## config.mk

```make
export PLATFORM = ihp-sg13g2
export DESIGN_NAME = clk_period_meter
export DESIGN_NICKNAME = d
export VERILOG_FILES = /design/src/rtl/clk_period_meter.sv
export SDC_FILE = /design/constraint.sdc
export NUM_CORES = 1
export LEC_CHECK = 0
export BUFFER_PORTS_ARGS = -buffer_cell sg13g2_buf_2
export CAP_MARGIN = 40
export CORE_ASPECT_RATIO = 1.5
export CORE_MARGIN = 20
export CORE_UTILIZATION = 56
export DETAILED_ROUTE_END_ITERATION = 7
export GPL_TIMING_DRIVEN = 1
export PLACE_DENSITY_LB_ADDON = 0.15
export RECOVER_POWER = 100
export SLEW_MARGIN = 25
export SYNTH_ARGS = -nofsm -noshare
export SYNTH_HDL_FRONTEND = slang
export SYNTH_SLANG_ARGS = --single-unit
```

## constraint.sdc

```tcl
create_clock -name clk -period 2.95 [get_ports clk]
set_clock_uncertainty 0.2 [all_clocks]
set_input_delay 0.1475 -clock clk [delete_from_list [all_inputs] [get_ports clk]]
set_output_delay 0.1475 -clock clk [all_outputs]
set_load 0.03 [all_outputs]
```

## src/rtl/clk_period_meter.sv

```systemverilog
`default_nettype none
// ============================================================================
// clk_period_meter: measures period/high time of an async signal in clk cycles,
// flags signal loss and period lock.                          Revision: 1.0
// ============================================================================
module clk_period_meter #(
  parameter int CNT_W    = 16,
  parameter int TIMEOUT  = 1000,
  parameter int LOCK_TOL = 1,
  parameter int LOCK_CNT = 2
) (
  input  logic             clk,
  input  logic             rst_n,
  input  logic             en,
  input  logic             sig_in,
  output logic [CNT_W-1:0] period_o,
  output logic [CNT_W-1:0] high_o,
  output logic             meas_valid,
  output logic             timeout,
  output logic             locked
);

  localparam int               LCK_W      = $clog2(LOCK_CNT + 1);
  localparam logic [CNT_W-1:0] C_TIMEOUT  = CNT_W'(TIMEOUT);
  localparam logic [CNT_W:0]   C_TOL      = (CNT_W + 1)'(LOCK_TOL);
  localparam logic [LCK_W-1:0] C_LOCK_CNT = LCK_W'(LOCK_CNT);

  typedef enum logic [1:0] {
    S_IDLE       = 2'd0,
    S_WAIT_FIRST = 2'd1,
    S_MEASURE    = 2'd2
  } state_t;

  state_t           r_state, w_state_nxt;
  logic             r_sync1, r_sync2, r_dly;
  logic [CNT_W-1:0] r_cnt, w_cnt_nxt;
  logic [CNT_W-1:0] r_hcnt, w_hcnt_nxt;
  logic             r_high_phase, w_high_phase_nxt;
  logic [CNT_W-1:0] r_prev, w_prev_nxt;
  logic             r_have_prev, w_have_prev_nxt;
  logic [LCK_W-1:0] r_lock_cnt, w_lock_cnt_nxt;
  logic [CNT_W-1:0] r_period, w_period_nxt;
  logic [CNT_W-1:0] r_high, w_high_nxt;
  logic             r_valid, w_valid_nxt;
  logic             r_timeout, w_timeout_nxt;
  logic             r_locked, w_locked_nxt;

  logic             w_rise, w_fall;
  logic [CNT_W-1:0] w_cnt_inc;
  logic [CNT_W:0]   w_diff, w_abs;
  logic             w_stable;
  logic [LCK_W-1:0] w_lock_inc;

  assign w_rise     = r_sync2 & ~r_dly;
  assign w_fall     = ~r_sync2 & r_dly;
  assign w_cnt_inc  = r_cnt + 1'b1;
  // Extra bit keeps the sign of the period delta for the tolerance test.
  assign w_diff     = {1'b0, r_cnt} - {1'b0, r_prev};
  assign w_abs      = w_diff[CNT_W] ? -w_diff : w_diff;
  assign w_stable   = (w_abs <= C_TOL);
  assign w_lock_inc = (r_lock_cnt == C_LOCK_CNT) ? r_lock_cnt : r_lock_cnt + 1'b1;

  always_comb begin
    w_state_nxt      = r_state;
    w_cnt_nxt        = r_cnt;
    w_hcnt_nxt       = r_hcnt;
    w_high_phase_nxt = r_high_phase;
    w_prev_nxt       = r_prev;
    w_have_prev_nxt  = r_have_prev;
    w_lock_cnt_nxt   = r_lock_cnt;
    w_period_nxt     = r_period;
    w_high_nxt       = r_high;
    w_valid_nxt      = 1'b0;
    w_timeout_nxt    = 1'b0;
    w_locked_nxt     = r_locked;

    if (!en) begin
      w_state_nxt      = S_IDLE;
      w_cnt_nxt        = '0;
      w_hcnt_nxt       = '0;
      w_high_phase_nxt = 1'b0;
      w_have_prev_nxt  = 1'b0;
      w_lock_cnt_nxt   = '0;
      w_locked_nxt     = 1'b0;
    end else begin
      case (r_state)
        S_IDLE: begin
          w_cnt_nxt        = '0;
          w_hcnt_nxt       = '0;
          w_high_phase_nxt = 1'b0;
          w_have_prev_nxt  = 1'b0;
          w_state_nxt      = S_WAIT_FIRST;
        end
        S_WAIT_FIRST: begin
          if (w_rise) begin
            w_cnt_nxt        = CNT_W'(1);
            w_hcnt_nxt       = CNT_W'(1);
            w_high_phase_nxt = 1'b1;
            w_state_nxt      = S_MEASURE;
          end else if (w_cnt_inc == C_TIMEOUT) begin
            w_timeout_nxt = 1'b1;
            w_cnt_nxt     = '0;
          end else begin
            w_cnt_nxt = w_cnt_inc;
          end
        end
        S_MEASURE: begin
          if (w_rise) begin
            w_period_nxt     = r_cnt;
            w_high_nxt       = r_hcnt;
            w_valid_nxt      = 1'b1;
            w_prev_nxt       = r_cnt;
            w_have_prev_nxt  = 1'b1;
            w_cnt_nxt        = CNT_W'(1);
            w_hcnt_nxt       = CNT_W'(1);
            w_high_phase_nxt = 1'b1;
            if (r_have_prev) begin
              if (w_stable) begin
                w_lock_cnt_nxt = w_lock_inc;
                w_locked_nxt   = (w_lock_inc == C_LOCK_CNT);
              end else begin
                w_lock_cnt_nxt = '0;
                w_locked_nxt   = 1'b0;
              end
            end
          end else if (w_cnt_inc == C_TIMEOUT) begin
            w_timeout_nxt    = 1'b1;
            w_locked_nxt     = 1'b0;
            w_lock_cnt_nxt   = '0;
            w_have_prev_nxt  = 1'b0;
            w_cnt_nxt        = '0;
            w_hcnt_nxt       = '0;
            w_high_phase_nxt = 1'b0;
            w_state_nxt      = S_WAIT_FIRST;
          end else begin
            w_cnt_nxt = w_cnt_inc;
            // The fall cycle itself is not counted as high time.
            if (r_high_phase && !w_fall) w_hcnt_nxt = r_hcnt + 1'b1;
            if (w_fall) w_high_phase_nxt = 1'b0;
          end
        end
        default: w_state_nxt = S_IDLE;
      endcase
    end
  end

  always_ff @(posedge clk) begin
    if (!rst_n) begin
      r_sync1      <= 1'b0;
      r_sync2      <= 1'b0;
      r_dly        <= 1'b0;
      r_state      <= S_IDLE;
      r_cnt        <= '0;
      r_hcnt       <= '0;
      r_high_phase <= 1'b0;
      r_prev       <= '0;
      r_have_prev  <= 1'b0;
      r_lock_cnt   <= '0;
      r_period     <= '0;
      r_high       <= '0;
      r_valid      <= 1'b0;
      r_timeout    <= 1'b0;
      r_locked     <= 1'b0;
    end else begin
      r_sync1      <= sig_in;
      r_sync2      <= r_sync1;
      r_dly        <= r_sync2;
      r_state      <= w_state_nxt;
      r_cnt        <= w_cnt_nxt;
      r_hcnt       <= w_hcnt_nxt;
      r_high_phase <= w_high_phase_nxt;
      r_prev       <= w_prev_nxt;
      r_have_prev  <= w_have_prev_nxt;
      r_lock_cnt   <= w_lock_cnt_nxt;
      r_period     <= w_period_nxt;
      r_high       <= w_high_nxt;
      r_valid      <= w_valid_nxt;
      r_timeout    <= w_timeout_nxt;
      r_locked     <= w_locked_nxt;
    end
  end

  assign period_o   = r_period;
  assign high_o     = r_high;
  assign meas_valid = r_valid;
  assign timeout    = r_timeout;
  assign locked     = r_locked;

endmodule
`default_nettype wire

```

* Word level (Yosys, flattened, before mapping) *
Index checks and enable logic that the tools add are counted.

cells by class
  add/subtract/negate cells = 5
  magnitude comparators = 1
  eq/ne operators = 12
  muxes and demuxes = 31
  bitwise logic cells = 7
  reductions and logical operators = 17

operators by type and width
  kind                                                                               number
  16-bit two-way mux                                                                 6
  16-bit case mux with 3 select lines                                                1
  16-bit by 1-bit adder with 16-bit output, second input constant                    2
  16-bit case mux with 2 select lines                                                1
  3-bit AND reduction                                                                6
  17-bit by 1-bit less-or-equal comparator with 1-bit output, second input constant  1
  17-bit two-way mux                                                                 1
  17-bit negation                                                                    1
  16-bit by 16-bit subtractor with 17-bit output                                     1
  16-bit by 10-bit equality test with 1-bit output, second input constant            1
  2-bit two-way mux                                                                  8
  1-bit two-way mux                                                                  11
  2-bit inequality test, second input constant                                       4
  4-bit inequality test, second input constant                                       2
  2-bit equality test, second input constant                                         3
  2-bit case mux with 3 select lines                                                 1
  2-bit nonzero test                                                                 3
  1-bit inverter                                                                     5
  2-bit AND reduction                                                                2
  4-bit OR reduction                                                                 1
  3-bit inequality test, second input constant                                       1
  1-bit case mux with 3 select lines                                                 1
  3-bit nonzero test                                                                 1
  2-bit by 1-bit adder with 2-bit output, second input constant                      1
  7 further kinds                                                                    8

storage, ports and cells
  register bits after elaboration = 76
  output and inout port bits = 35
  word-level logic and storage cells = 87

* Depth between registers and ports, before layout *
Gate-level depths: netlist (run 1).

  depth in word-level cells = 8
  mapped depth = 14
  gate-level depth less buffers = 11

* Worst setup path before layout (run 1) *
OpenSTA, ideal clock, no wires.

  path type = reg2reg
  start = reg r_cnt[2]
  end = reg r_hcnt[15]
  arrival time = 1.892 ns
  slack = 0.738 ns
  cell stages (with the launch flop) = 15
  buffers on the path = 3
  period minus slack after synthesis = 2.212 ns
  cell sequence = dfrbpq_1 buf_16 nand3_1 buf_4 or4_1 or4_1 a21oi_2 nor3_2 nor4_2 and3_1 buf_8 and4_2 nand3_1 xor2_1 nor2_2

on the way
  word-level cells in the longest chain between the ends = 5
  elaborated cells on any way between the ends = 7
  classes of those cells = add/sub (1); eq/ne (2); mux (3); reduce/logical (1)

RTL lines
  item                                                  RTL line  RTL
  start: declaration                                    36        logic [CNT_W-1:0] r_cnt, w_cnt_nxt;
  start signal: assignment                              169       r_cnt <= w_cnt_nxt;
  16-bit by 1-bit adder with 16-bit output (*)          56        assign w_cnt_inc = r_cnt + 1'b1;
  16-bit by 10-bit equality test with 1-bit output (*)  126       end else if (w_cnt_inc == C_TIMEOUT) begin
  16-bit two-way mux                                    126
  16-bit two-way mux                                    108       if (w_rise) begin
  16-bit case mux with 3 select lines                   86        case (r_state)
  end signal: assignment                                170       r_hcnt <= w_hcnt_nxt;
  end: declaration                                      37        logic [CNT_W-1:0] r_hcnt, w_hcnt_nxt;

Mark *: on every way between the ends. The rest lies on a longest branch, timed or not.
A chain may end at the register's enable or synchronous reset.

* Worst setup path after layout (run 1) *
Ends and elaborated chain as after synthesis.

==> summary.md, run 1 <==
| Metric | Value |
|---|---|
| Status | `complete, but fails checks` |
| Failing checks | `fanout limit` |
| Root Driver | `buf_8` |
| Main synth FF type | `dfrbpq_1` |
| CP arrival | `2.59 ns` |
| Worst Path Max Fanout | `7` |
| Worst Setup EP | `r_hcnt[15]` |
| Initial antenna violation count | `0` |
| Relative slew slack | `a little over four fifths` |
| Sw Share | `14.5%` |
| Fin area | `10600 um^2` |
| Clk sinks | `75` |
| Number of setup violations in the final report | `0` |
| CTS tree | `built` |
| Hold Startpoint | `r_sync1` |
| Reg-to-reg startpoint | `r_cnt[2]` |
| Metal3 wire length | `6.35 mm` |
| Final Cycle Share | `88.7%` |
| Sw power | `between 0.3 and 0.4 mW` |
| Cells after Synth | `between 600 and 700` |
| Worst Path Required | `2.92 ns` |
| Fillers | `approximately 810` |
| Hold Path Stages | `1` |
| Routed length per instance | `between 20 and 25 um` |
| Final hold slack | `0.0647 ns` |
| Crit path max-delay family | `simple AND/OR/NAND/NOR gates` |
| DRT Pass-1 Iters | `4` |
| Slew @ Worst Pin | `between 0.4 and 0.5 ns` |
| CTS H-tree lvls | `4` |
| CP startpoint | `r_cnt[2]` |
| First-pass GRT wire length | `27.9 mm` |
| Register area | `~3700 um^2` |
| Register area share after synthesis | `just under 40%` |
| Ys Warns | `1` |
| Crit path buf inv count | `0` |
| Post-DRT Antenna Nets | `0` |
| Vias in the first global route | `~4400` |
| DRC viols | `0` |
| CP peak stage delay | `0.29 ns` |
| CTS resizes | `0` |
| Vias post-DR | `4627` |
| Tmin final | `2.62 ns` |
| Clock latency on the worst-skew pair | `0.29 ns` |
| R2r setup slk | `0.33 ns` |
| Area of the multi-input gates | `4940 um^2` |
| Critical path depth in cells | `11` |
| Max-fanout violation count | `1` |
| CP max-delay cell | `and3_1` |
| Largest net degree at the start of global routing | `17` |
| Count of cell types in the netlist | `38` |
| Synth Register Bits | `75` |
| Max Cap Viol | `0` |
| DR WL Metal4 | `1.02 mm` |
| Max clock buf depth | `2` |
| RSZ-0062 raised after global routing | `no` |
| Leakage | `between 300 and 400 nW` |
| PwrDens | `243 nW/um^2` |
| Final core occ | `67.3%` |
| Worst Reg2Reg Path Length in Cells | `11` |
| Die area | `28600 um^2` |
| Row Count | `40` |
| Via density per instance | `6.11` |
| Clock transition at path regs | `0.03 ns` |
| Global route overflow | `0` |
| I/O pins | `39` |
| Metal2 WL | `9.79 mm` |
| Mean Syn Cell Area | `14.7 um^2` |
| Share of cells above drive strength 1 | `3.17%` |
| Core ar. | `roughly 16000 um^2` |
| Sequential Power Share | `53.5%` |
| Post-Syn Area | `9260 um^2` |
| Max frequency | `about 0.38 GHz` |
| Reg-to-reg critical path endpoint | `r_hcnt[15]` |
| Kind of critical path | `flop to flop` |
| Clock Power Share | `44.7%` |
| Logic gate share of total power | `1.8%` |
| Worst Setup End Kind | `flop` |
| Max rail drop VDD | `0.00252 V` |
| Crit-path cells | `nand3_1, or4_1, or4_1, a21oi_1, nor3_1, nor4_1, and3_1, and4_2, nand3_1, xor2_1, nor2_2` |
| Buffers on Ports | `38` |
| Cts bufs inserted | `17` |
| Dpl cell area | `9890 um^2` |
| Area delta synth->final | `15.0%` |
| Setup TNS | `0 ns` |
| Post-layout nets | `758` |
| Placed wire-length estimate | `about 14 mm` |
| Total track usage | `8.45%` |
| Startpoint type of the worst setup path | `flop` |
| Diode count | `0` |
| Starting Density | `between 50% and 60%` |
| Final WL | `between 15 and 20 mm` |
| Cell-internal power | `~2.2 mW` |
| Die Ht | `197 um` |
| Die Span X | `145 um` |
| RePlAce Congestion | `about 0.5` |
| Max Slew Vio Count | `0` |
| Iter 0 DRT Violations | `370` |
| Hold violation count in the final report | `0` |
| Tap Cells | `0` |
| Worst min-delay path class | `flop to flop` |
| Post-CTS Setup Inserts | `0` |
## metal layers
metal	global-route usage, %	share of wire (%)	up-vias
Metal5	0	0	-
Metal4	0.487	5.9	0
Metal3	11.0	37	176
Metal1	-	-	2389
Metal2	24.1	57	2062
## cell families (layout without fill, tap and decap cells)
logic type	count (synthesis)	count (layout)	synth area share (%)
simple gates	310	310	29.9
mux	31	31	6.07
other cells	1	75	0.0784
flops	75	75	39.7
compound gates	113	113	12.4
xor+xnor	33	33	5.17
buf+inv	68	120	6.66
## flip-flops by register name, summed over array words and instances, names as in the netlist
register,cells
high_o,16
period_o,16
r_cnt,16
r_hcnt,16
r_lock_cnt,2
r_state,2
meas_valid,1
r_dly,1
r_have_prev,1
r_high_phase,1
r_sync1,1
r_sync2,1
timeout,1
## synthesized netlist by cell type, types with 2 or more instances
library cell	count	area [um^2]
dfrbpq_1	75	3670
nor2_1	65	472
and2_1	50	454
nand2_1	50	363
o21ai_1	44	399
a21oi_1	35	318
nand2b_1	32	290
nand3_1	32	290
mux2_1	31	562
buf_1	30	218
inv_1	21	114
nor3_1	17	154
xor2_1	17	247
xnor2_1	16	232
nand4_1	15	163
nor2b_1	15	136
a21o_1	14	178
a221oi_1	10	145
a22oi_1	9	97.6
buf_2	8	72.6
and3_1	7	88.9
nor4_1	6	65.3
nand3b_1	4	50.8
and4_1	3	43.5
buf_4	3	43.5
buf_8	3	70.8
or3_1	3	38.1
or4_1	3	43.5
buf_16	2	90.7
nor4_2	2	43.5
or2_1	2	18.1
## through the flow
stage	power [mW]	cells	worst slack, ns
6_report	2.58	757	0.333
5_1_grt	2.65	757	0.155
4_1_cts	2.60	757	0.489
3_5_place_dp	1.43	731	0.507
3_3_place_gp	1.43	731	0.591
2_1_floorplan	1.43	705	0.738
## cells in the final DEF, fill, tap and decap left out, types with 17 or more instances in the layout
cell type / instances
a21oi_1: 36
and2_1: 50
nand2b_1: 32
nand3_1: 32
tiehi: 75
inv_1: 26
mux2_1: 31
nor3_1: 18
nor2_1: 65
xor2_1: 17
o21ai_1: 44
buf_1: 70
nand2_1: 50
dfrbpq_1: 75
## worst min path at each step
stage | to | slack [ns]
2_1_floorplan | r_sync1 | 0.04
5_1_grt | r_sync2 | 0.07
4_1_cts | r_sync2 | 0.07
6_report | r_sync2 | 0.06
3_5_place_dp | r_sync2 | 0.06
3_3_place_gp | r_sync2 | 0.05
## cell type report
class | count | share of cell area [%]
sequential | 75 | 34.5
clock inverter | 5 | 0.256
tie | 75 | 5.11
inverter | 22 | 1.14
clock buffer | 17 | 7.04
multi-input combinational | 487 | 46.4
timing repair buffer | 76 | 5.56
## power groups by stage
| stage | sequential, mW | combinational [mW] | clock, mW |
|---|---|---|---|
| floorplan | 1.39 | 0.0331 | 0 |
| global placement | 1.39 | 0.0396 | 0 |
| detailed placement | 1.39 | 0.0403 | 0 |
| CTS | 1.38 | 0.0438 | 1.18 |
| global route | 1.38 | 0.0522 | 1.22 |
| finish | 1.38 | 0.0454 | 1.16 |
## timing repair
item,CTS,global route
endpoints found under the hold margin,10,0
setup endpoints to repair,0,0
hold buffers,4,0
Note: power is estimated with default switching activity, not from simulation.
==> inputs of run 2 (changes only) <==
--- a/config.mk
+++ b/config.mk
@@ -10,6 +10,7 @@
 export CORE_ASPECT_RATIO = 1.5
 export CORE_MARGIN = 20
 export CORE_UTILIZATION = 56
+export CTS_CLUSTER_SIZE = 7
 export DETAILED_ROUTE_END_ITERATION = 7
 export GPL_TIMING_DRIVEN = 1
 export PLACE_DENSITY_LB_ADDON = 0.15
==> constraint.sdc (replaced) <==
create_clock -name clk -period 2.95 [get_ports clk]
set_clock_uncertainty 0.2 [all_clocks]
set_input_delay 0.295 -clock clk [delete_from_list [all_inputs] [get_ports clk]]
set_output_delay 0.295 -clock clk [all_outputs]
set_load 0.03 [all_outputs]
==> run 2 against run 1 <==
First-iteration DRC count decreased by 9.5%. Via count decreased by 0.39%. Largest cell class unchanged. Combinational power decreased by 5.5%. Die area unchanged. Sequential share of layout area increased by 0.16 points. Non-clock buffer count decreased by 3. Core utilization decreased by 0.31 points. Global-route usage about the same. The run still ends with fanout limit unresolved. Maximum frequency increased by 0.25%. Design area decreased by 0.46%. Clock power about the same.
==> summary.md, run 2 (synthesis gave the netlist of run 1 again) <==
| Metric | Value |
|---|---|
| PwrDens | `244 nW/um^2 (+0.39%)` |
| RSZ-0062 raised after global routing | `no` |
| Cell-internal power | `2.21 mW (about the same)` |
| Cts bufs inserted | `17 (unchanged)` |
| Max-fanout violation count | `1 (unchanged)` |
| Buffers on Ports | `38 (unchanged)` |
| Metal3 usage | `11.0% (unchanged)` |
| Final core occ | `67.0% (-0.31 points)` |
| Final WL | `17.1 mm (-0.13%)` |
| Dpl cell area | `9890 um^2 (unchanged)` |
| CP arrival | `2.59 ns (about the same)` |
| DRC viols | `0 (unchanged)` |
| Row Count | `40 (unchanged)` |
| Status | `complete, but fails checks` |
| Number of setup violations in the final report | `0 (unchanged)` |
| Clk sinks | `75 (unchanged)` |
| Worst min-delay path class | `input port to flop` |
| I/O pins | `39 (unchanged)` |
| First-pass GRT wire length | `27.9 mm (-0.10%)` |
| Max clock buf depth | `2 (unchanged)` |
| Max Cap Viol | `0 (unchanged)` |
| Initial antenna violation count | `0 (unchanged)` |
| Core ar. | `15800 um^2 (unchanged)` |
| Largest net degree at the start of global routing | `17 (unchanged)` |
| CTS tree | `built` |
| Root Driver | `buf_8` |
| Vias in the first global route | `4430 (-0.27%)` |
| Iter 0 DRT Violations | `335 (-9.5%)` |
| Logic gate share of total power | `1.7% (about the same)` |
| Die Span X | `145 um (unchanged)` |
| Failing checks | `fanout limit` |
| Total track usage | `8.45% (about the same)` |
| Tot Pwr | `2.58 mW (about the same)` |
| Final Cycle Share | `88.5% (-0.22 points)` |
| Most frequent cells in the layout | `dfrbpq_1, tiehi, buf_1` |
| Metal2 Resource Use GR | `24.1% (about the same)` |
| Metal4 Use GR | `0.487% (unchanged)` |
| Max Slew Vio Count | `0 (unchanged)` |
| Clock latency on the worst-skew pair | `0.30 ns (about the same)` |
| Via density per instance | `6.11 (about the same)` |
| CTS resizes | `0 (unchanged)` |
| Hold-fix buffers, CTS | `1 (-3)` |
| Max frequency | `0.383 GHz (+0.25%)` |
| DRT Pass-1 Iters | `4 (unchanged)` |
| Tap Cells | `0 (unchanged)` |
| Worst Path Required | `2.92 ns (about the same)` |
| Sequential Power Share | `53.5% (about the same)` |
| Kind of critical path | `flop to flop` |
| Die area | `28600 um^2 (unchanged)` |
| Setup TNS | `0 ns (unchanged)` |
| Clock transition at path regs | `0.03 ns (about the same)` |
| Global route overflow | `0 (unchanged)` |
| Die Ht | `197 um (unchanged)` |
| Slew @ Worst Pin | `0.407 ns (+0.0000365 ns)` |
| Area delta synth->final | `14.4%` |
| Clock Power Share | `44.8% (about the same)` |
| Max rail drop VDD | `0.00252 V (about the same)` |
| Vias post-DR | `4609 (-0.39%)` |
| Relative slew slack | `83.8% (about the same)` |
| Worst Path Max Fanout | `7 (unchanged)` |
| CTS H-tree lvls | `4 (unchanged)` |
| Post-DRT Antenna Nets | `0 (unchanged)` |
| Post-CTS Setup Inserts | `0 (unchanged)` |
| Tmin final | `2.61 ns (-0.00662 ns)` |
| Routed length per instance | `22.7 um (+0.26%)` |
| Worst Setup End Kind | `flop` |
| Post-layout nets | `755 (-0.40%)` |
| Placed wire-length estimate | `13.6 mm (unchanged)` |
| RePlAce Congestion | `0.505 (unchanged)` |
| Sw Share | `14.5% (+0.018 points)` |
| Diode count | `0 (unchanged)` |
| Sw power | `0.374 mW (about the same)` |
| Startpoint type of the worst setup path | `flop` |
| Hold violation count in the final report | `0 (unchanged)` |
| Share of cells above drive strength 1 | `3.18% (+0.013 points)` |
| Fin area | `10600 um^2 (-0.46%)` |
| Leakage | `376 nW (+0.52%)` |
| Final hold slack | `0.0375 ns (-0.0272 ns)` |
| Starting Density | `58.5% (unchanged)` |
| Grt peak-use layer | `Metal2` |
run 2: cell types whose count changed in the layout (fill, tap and decap cells not counted):
cell and delta:
dlygate4sd3_1 -3
run 2: final cells by class:
cell class	count	area (um^2)
Sequential cell	75	3670
Tie cell	75	544
Clock buffer	17	749
Clock inverter	5	27.2
Fill cell	815	5220
Multi-Input combinational cell	487	4940
Inverter	22	122
Timing Repair Buffer	73	543
run 2: power groups by stage:
stage	logic, mW	clock network, mW	registers (mW)
floorplan	0.0331	0	1.39
global placement	0.0396	0	1.39
detailed placement	0.0403	0	1.39
global route	0.0498	1.22	1.38
finish	0.0429	1.16	1.38
CTS	0.0414	1.18	1.38
run 2: routing by layer:
layer | vias to the layer above | routed length, um
Metal1 | 2383 | -
Metal2 | 2066 | 9820
Metal3 | 160 | 6320
Metal4 | 0 | 990
Metal5 | - | 0
run 2: through the flow:
| step | cells | worst slack (ns) |
|---|---|---|
| after floorplan | 705 | 0.738 |
| after global placement | 731 | 0.591 |
| after detailed placement | 731 | 0.507 |
| after CTS | 754 | 0.489 |
| after global routing | 754 | 0.155 |
| final | 754 | 0.339 |
run 2: worst max-delay path, cell delays in order, from the launching register on:
cell and delay [ns]:
dfrbpq_1 0.23, nand3_1 0.22, or4_1 0.25, or4_1 0.22
a21oi_1 0.16, nor3_1 0.10, nor4_1 0.27, and3_1 0.29
and4_2 0.24, nand3_1 0.12, xor2_1 0.13, nor2_2 0.06
run 2: worst paths after layout:
| kind | end | from | slack (ns) | depth (start not counted) |
|---|---|---|---|---|
| hold reg to reg | r_sync2 | r_sync1 | 0.06 | 1 |
| setup / recovery | r_hcnt[15] | r_cnt[2] | 0.34 | 11 |
| setup reg to reg | r_hcnt[15] | r_cnt[2] | 0.34 | 11 |
| hold / removal | r_state[0] | en | 0.04 | 3 |
==> inputs of run 3 (changes only) <==
==> constraint.sdc (replaced) <==
create_clock -name clk -period 3.3 [get_ports clk]
set_clock_uncertainty 0.2 [all_clocks]
set_input_delay 0.33 -clock clk [delete_from_list [all_inputs] [get_ports clk]]
set_output_delay 0.33 -clock clk [all_outputs]
set_load 0.03 [all_outputs]
==> run 3 against run 2 <==
Register-to-register slack better by 0.32 ns. Critical endpoint unchanged. Via count is 1.4% higher. Die area stayed put. Critical path type unchanged. Largest power group unchanged. Setup slack improved by 0.32 ns. The flow still finishes with violations (fanout limit). Sequential share of layout area unchanged.
==> summary.md, run 3 (synthesis gave the netlist of run 1 again) <==
| Metric | Value |
|---|---|
| Max rail drop VDD | `0.00287 V (+14%)` |
| RePlAce Congestion | `0.504 (-0.12%)` |
| Most frequent cells in the layout | `dfrbpq_1, tiehi, buf_1` |
| Post-layout nets | `755 (unchanged)` |
| Max Slew Vio Count | `0 (unchanged)` |
| DP Worst Slack | `0.862 ns (+0.355 ns)` |
| Root Driver | `buf_8` |
| Crit path buf inv count | `0 (unchanged)` |
| Hold Startpoint | `r_sync1` |
| Diode count | `0 (unchanged)` |
| Dpl cell area | `9890 um^2 (unchanged)` |
| Routed length per instance | `23.2 um (+2.2%)` |
| Kind of critical path | `flop to flop` |
| Initial antenna violation count | `0 (unchanged)` |
| Setup TNS | `0 ns (unchanged)` |
| First-pass GRT wire length | `28.3 mm (+1.7%)` |
| Relative slew slack | `84.7% (+0.91 points)` |
| Largest net degree at the start of global routing | `17 (unchanged)` |
| Post-Place Cells | `731 (unchanged)` |
| Final Cycle Share | `80.0% (-8.5 points)` |
| Startpoint type of the worst setup path | `flop` |
| Number of setup violations in the final report | `0 (unchanged)` |
| CTS resizes | `0 (unchanged)` |
| Failing checks | `fanout limit` |
| Clock latency on the worst-skew pair | `0.29 ns (about the same)` |
| CTS H-tree lvls | `4 (unchanged)` |
| Logic gate share of total power | `1.7% (about the same)` |
| Hold EP | `r_sync2` |
| Global route overflow | `0 (unchanged)` |
| CTS tree | `built` |
| Buffers on Ports | `38 (unchanged)` |
| Max frequency | `0.379 GHz (-1.1%)` |
| PwrDens | `217 nW/um^2 (-11%)` |
| Worst Path Required | `3.27 ns (+0.35 ns)` |
| Slew @ Worst Pin | `0.384 ns (-0.0228 ns)` |
| Placed wire-length estimate | `13.6 mm (+0.14%)` |
| Non-Filler Instances | `754 (unchanged)` |
| DRC viols | `0 (unchanged)` |
| Clk sinks | `75 (unchanged)` |
| CP arrival | `2.61 ns (+0.02 ns)` |
| CP peak stage delay | `0.30 ns (about the same)` |
| Total track usage | `8.62% (+0.17 points)` |
| Max-fanout violation count | `1 (unchanged)` |
| R2r setup slk | `0.66 ns (+0.32 ns)` |
| Die area | `28600 um^2 (unchanged)` |
| Vias post-DR | `4675 (+1.4%)` |
| Crit path max-delay family | `simple AND/OR/NAND/NOR gates` |
| Worst Setup End Kind | `flop` |
| Row Count | `40 (unchanged)` |
| Max clock buf depth | `2 (unchanged)` |
| Via density per instance | `6.20 (+1.4%)` |
| Max Cap Viol | `0 (unchanged)` |
| Tap Cells | `0 (unchanged)` |
| Share of cells above drive strength 1 | `3.18% (unchanged)` |
| Fin area | `10600 um^2 (unchanged)` |
| Reg-to-reg critical path endpoint | `r_hcnt[15]` |
| Reg-to-reg startpoint | `r_cnt[2]` |
| Clock Power Share | `44.7% (about the same)` |
| Area delta synth->final | `14.4% (unchanged)` |
| Worst Reg2Reg Path Length in Cells | `11 (unchanged)` |
| Final WL | `17.5 mm (+2.2%)` |
| Sw power | `0.332 mW (-11%)` |
| Vias in the first global route | `4516 (+1.9%)` |
| Final setup margin | `0.660 ns (+0.320 ns)` |
| Post-DRT Antenna Nets | `0 (unchanged)` |
| Die Span X | `145 um (unchanged)` |
| Tmin final | `2.64 ns (+0.0296 ns)` |
| I/O pins | `39 (unchanged)` |
| Leakage | `371 nW (-1.5%)` |
| DRT Pass-1 Iters | `4 (unchanged)` |
| Iter 0 DRT Violations | `348 (+3.9%)` |
| Post-CTS Setup Inserts | `0 (unchanged)` |
| Sequential Power Share | `53.6% (about the same)` |
| Hold Path Stages | `1 (-2)` |
| Clock transition at path regs | `0.03 ns (about the same)` |
| Status | `complete, but fails checks` |
| CP max-delay cell | `and3_1` |
| Worst Path Max Fanout | `7 (unchanged)` |
| Hold violation count in the final report | `0 (unchanged)` |
| Starting Density | `58.5% (unchanged)` |
| Sw Share | `14.4% (-0.093 points)` |
| Crit-path cells | `nand3_1, or4_1, or4_1, a21oi_1, nor3_1, nor4_1, and3_1, and4_2, nand3_1, xor2_1, nor2_2` |
| RSZ-0062 raised after global routing | `no` |
| Cell-internal power | `1.97 mW (-11%)` |
| Worst min-delay path class | `flop to flop` |
| Core ar. | `15800 um^2 (unchanged)` |
| Die Ht | `197 um (unchanged)` |
| Cts bufs inserted | `17 (unchanged)` |
-- run 3: per-layer routing --
metal | up-vias | share of wire (%) | routed length (um) | GRT usage, %
Metal4 | 0 | 7.4 | 1300 | 0.276
Metal2 | 2077 | 57 | 9930 | 25.4
Metal5 | - | 0 | 0 | 0
Metal1 | 2379 | - | - | -
Metal3 | 219 | 36 | 6280 | 10.8
-- run 3: what timing repair did --
action | 4_1_cts | 5_1_grt
endpoints found under the setup margin | 0 | 0
hold endpoints to repair | 1 | 0
hold buffers | 1 | 0
-- run 3: worst max path at each step --
stage / cells past startpoint / slack [ns] / from / endpoint
floorplan: 14 / 1.09 / r_cnt[2] / r_hcnt[15]
global placement: 11 / 0.95 / r_cnt[2] / r_hcnt[15]
detailed placement: 11 / 0.86 / r_cnt[2] / r_hcnt[15]
CTS: 11 / 0.81 / r_cnt[2] / r_hcnt[15]
global route: 11 / 0.50 / r_cnt[2] / r_hcnt[15]
finish: 11 / 0.66 / r_cnt[2] / r_hcnt[15]
-- run 3: worst reg2reg max path: cells and delay by family, from the launching register on --
| kind | cells | stage delay, ns |
|---|---|---|
| XOR/XNOR | 1 | 0.13 |
| flip-flops | 1 | 0.24 |
| AND/OR/NAND/NOR | 9 | 1.81 |
| AO/OA/AOI/OAI | 1 | 0.17 |
-- run 3: metrics by stage --
stage | utilization, % | total power, mW | hold WS (ns)
after global routing | 67.0 | 2.36 | 0.0531
after CTS | 67.5 | 2.32 | 0.0449
final | 67.0 | 2.30 | 0.0606
after floorplan | - | 1.27 | 0.0490
after global placement | 62.5 | 1.28 | 0.0526
after detailed placement | 62.5 | 1.28 | 0.0550
-- run 3: final cells by class --
cell class                 instances  area, um^2
clock buffer                      17         749
clock inverter                     5        27.2
fill                             838        5220
inverter                          22         122
multi-input combinational        487        4940
sequential                        75        3670
tie                               75         544
timing repair buffer              73         543
-- run 3: power by group through the flow --
stage | Combinational, mW | Clock (mW) | Sequential (mW)
after global routing | 0.0444 | 1.08 | 1.23
after floorplan | 0.0296 | 0 | 1.25
final | 0.0385 | 1.03 | 1.24
after CTS | 0.0372 | 1.05 | 1.24
after detailed placement | 0.0362 | 0 | 1.25
after global placement | 0.0354 | 0 | 1.25
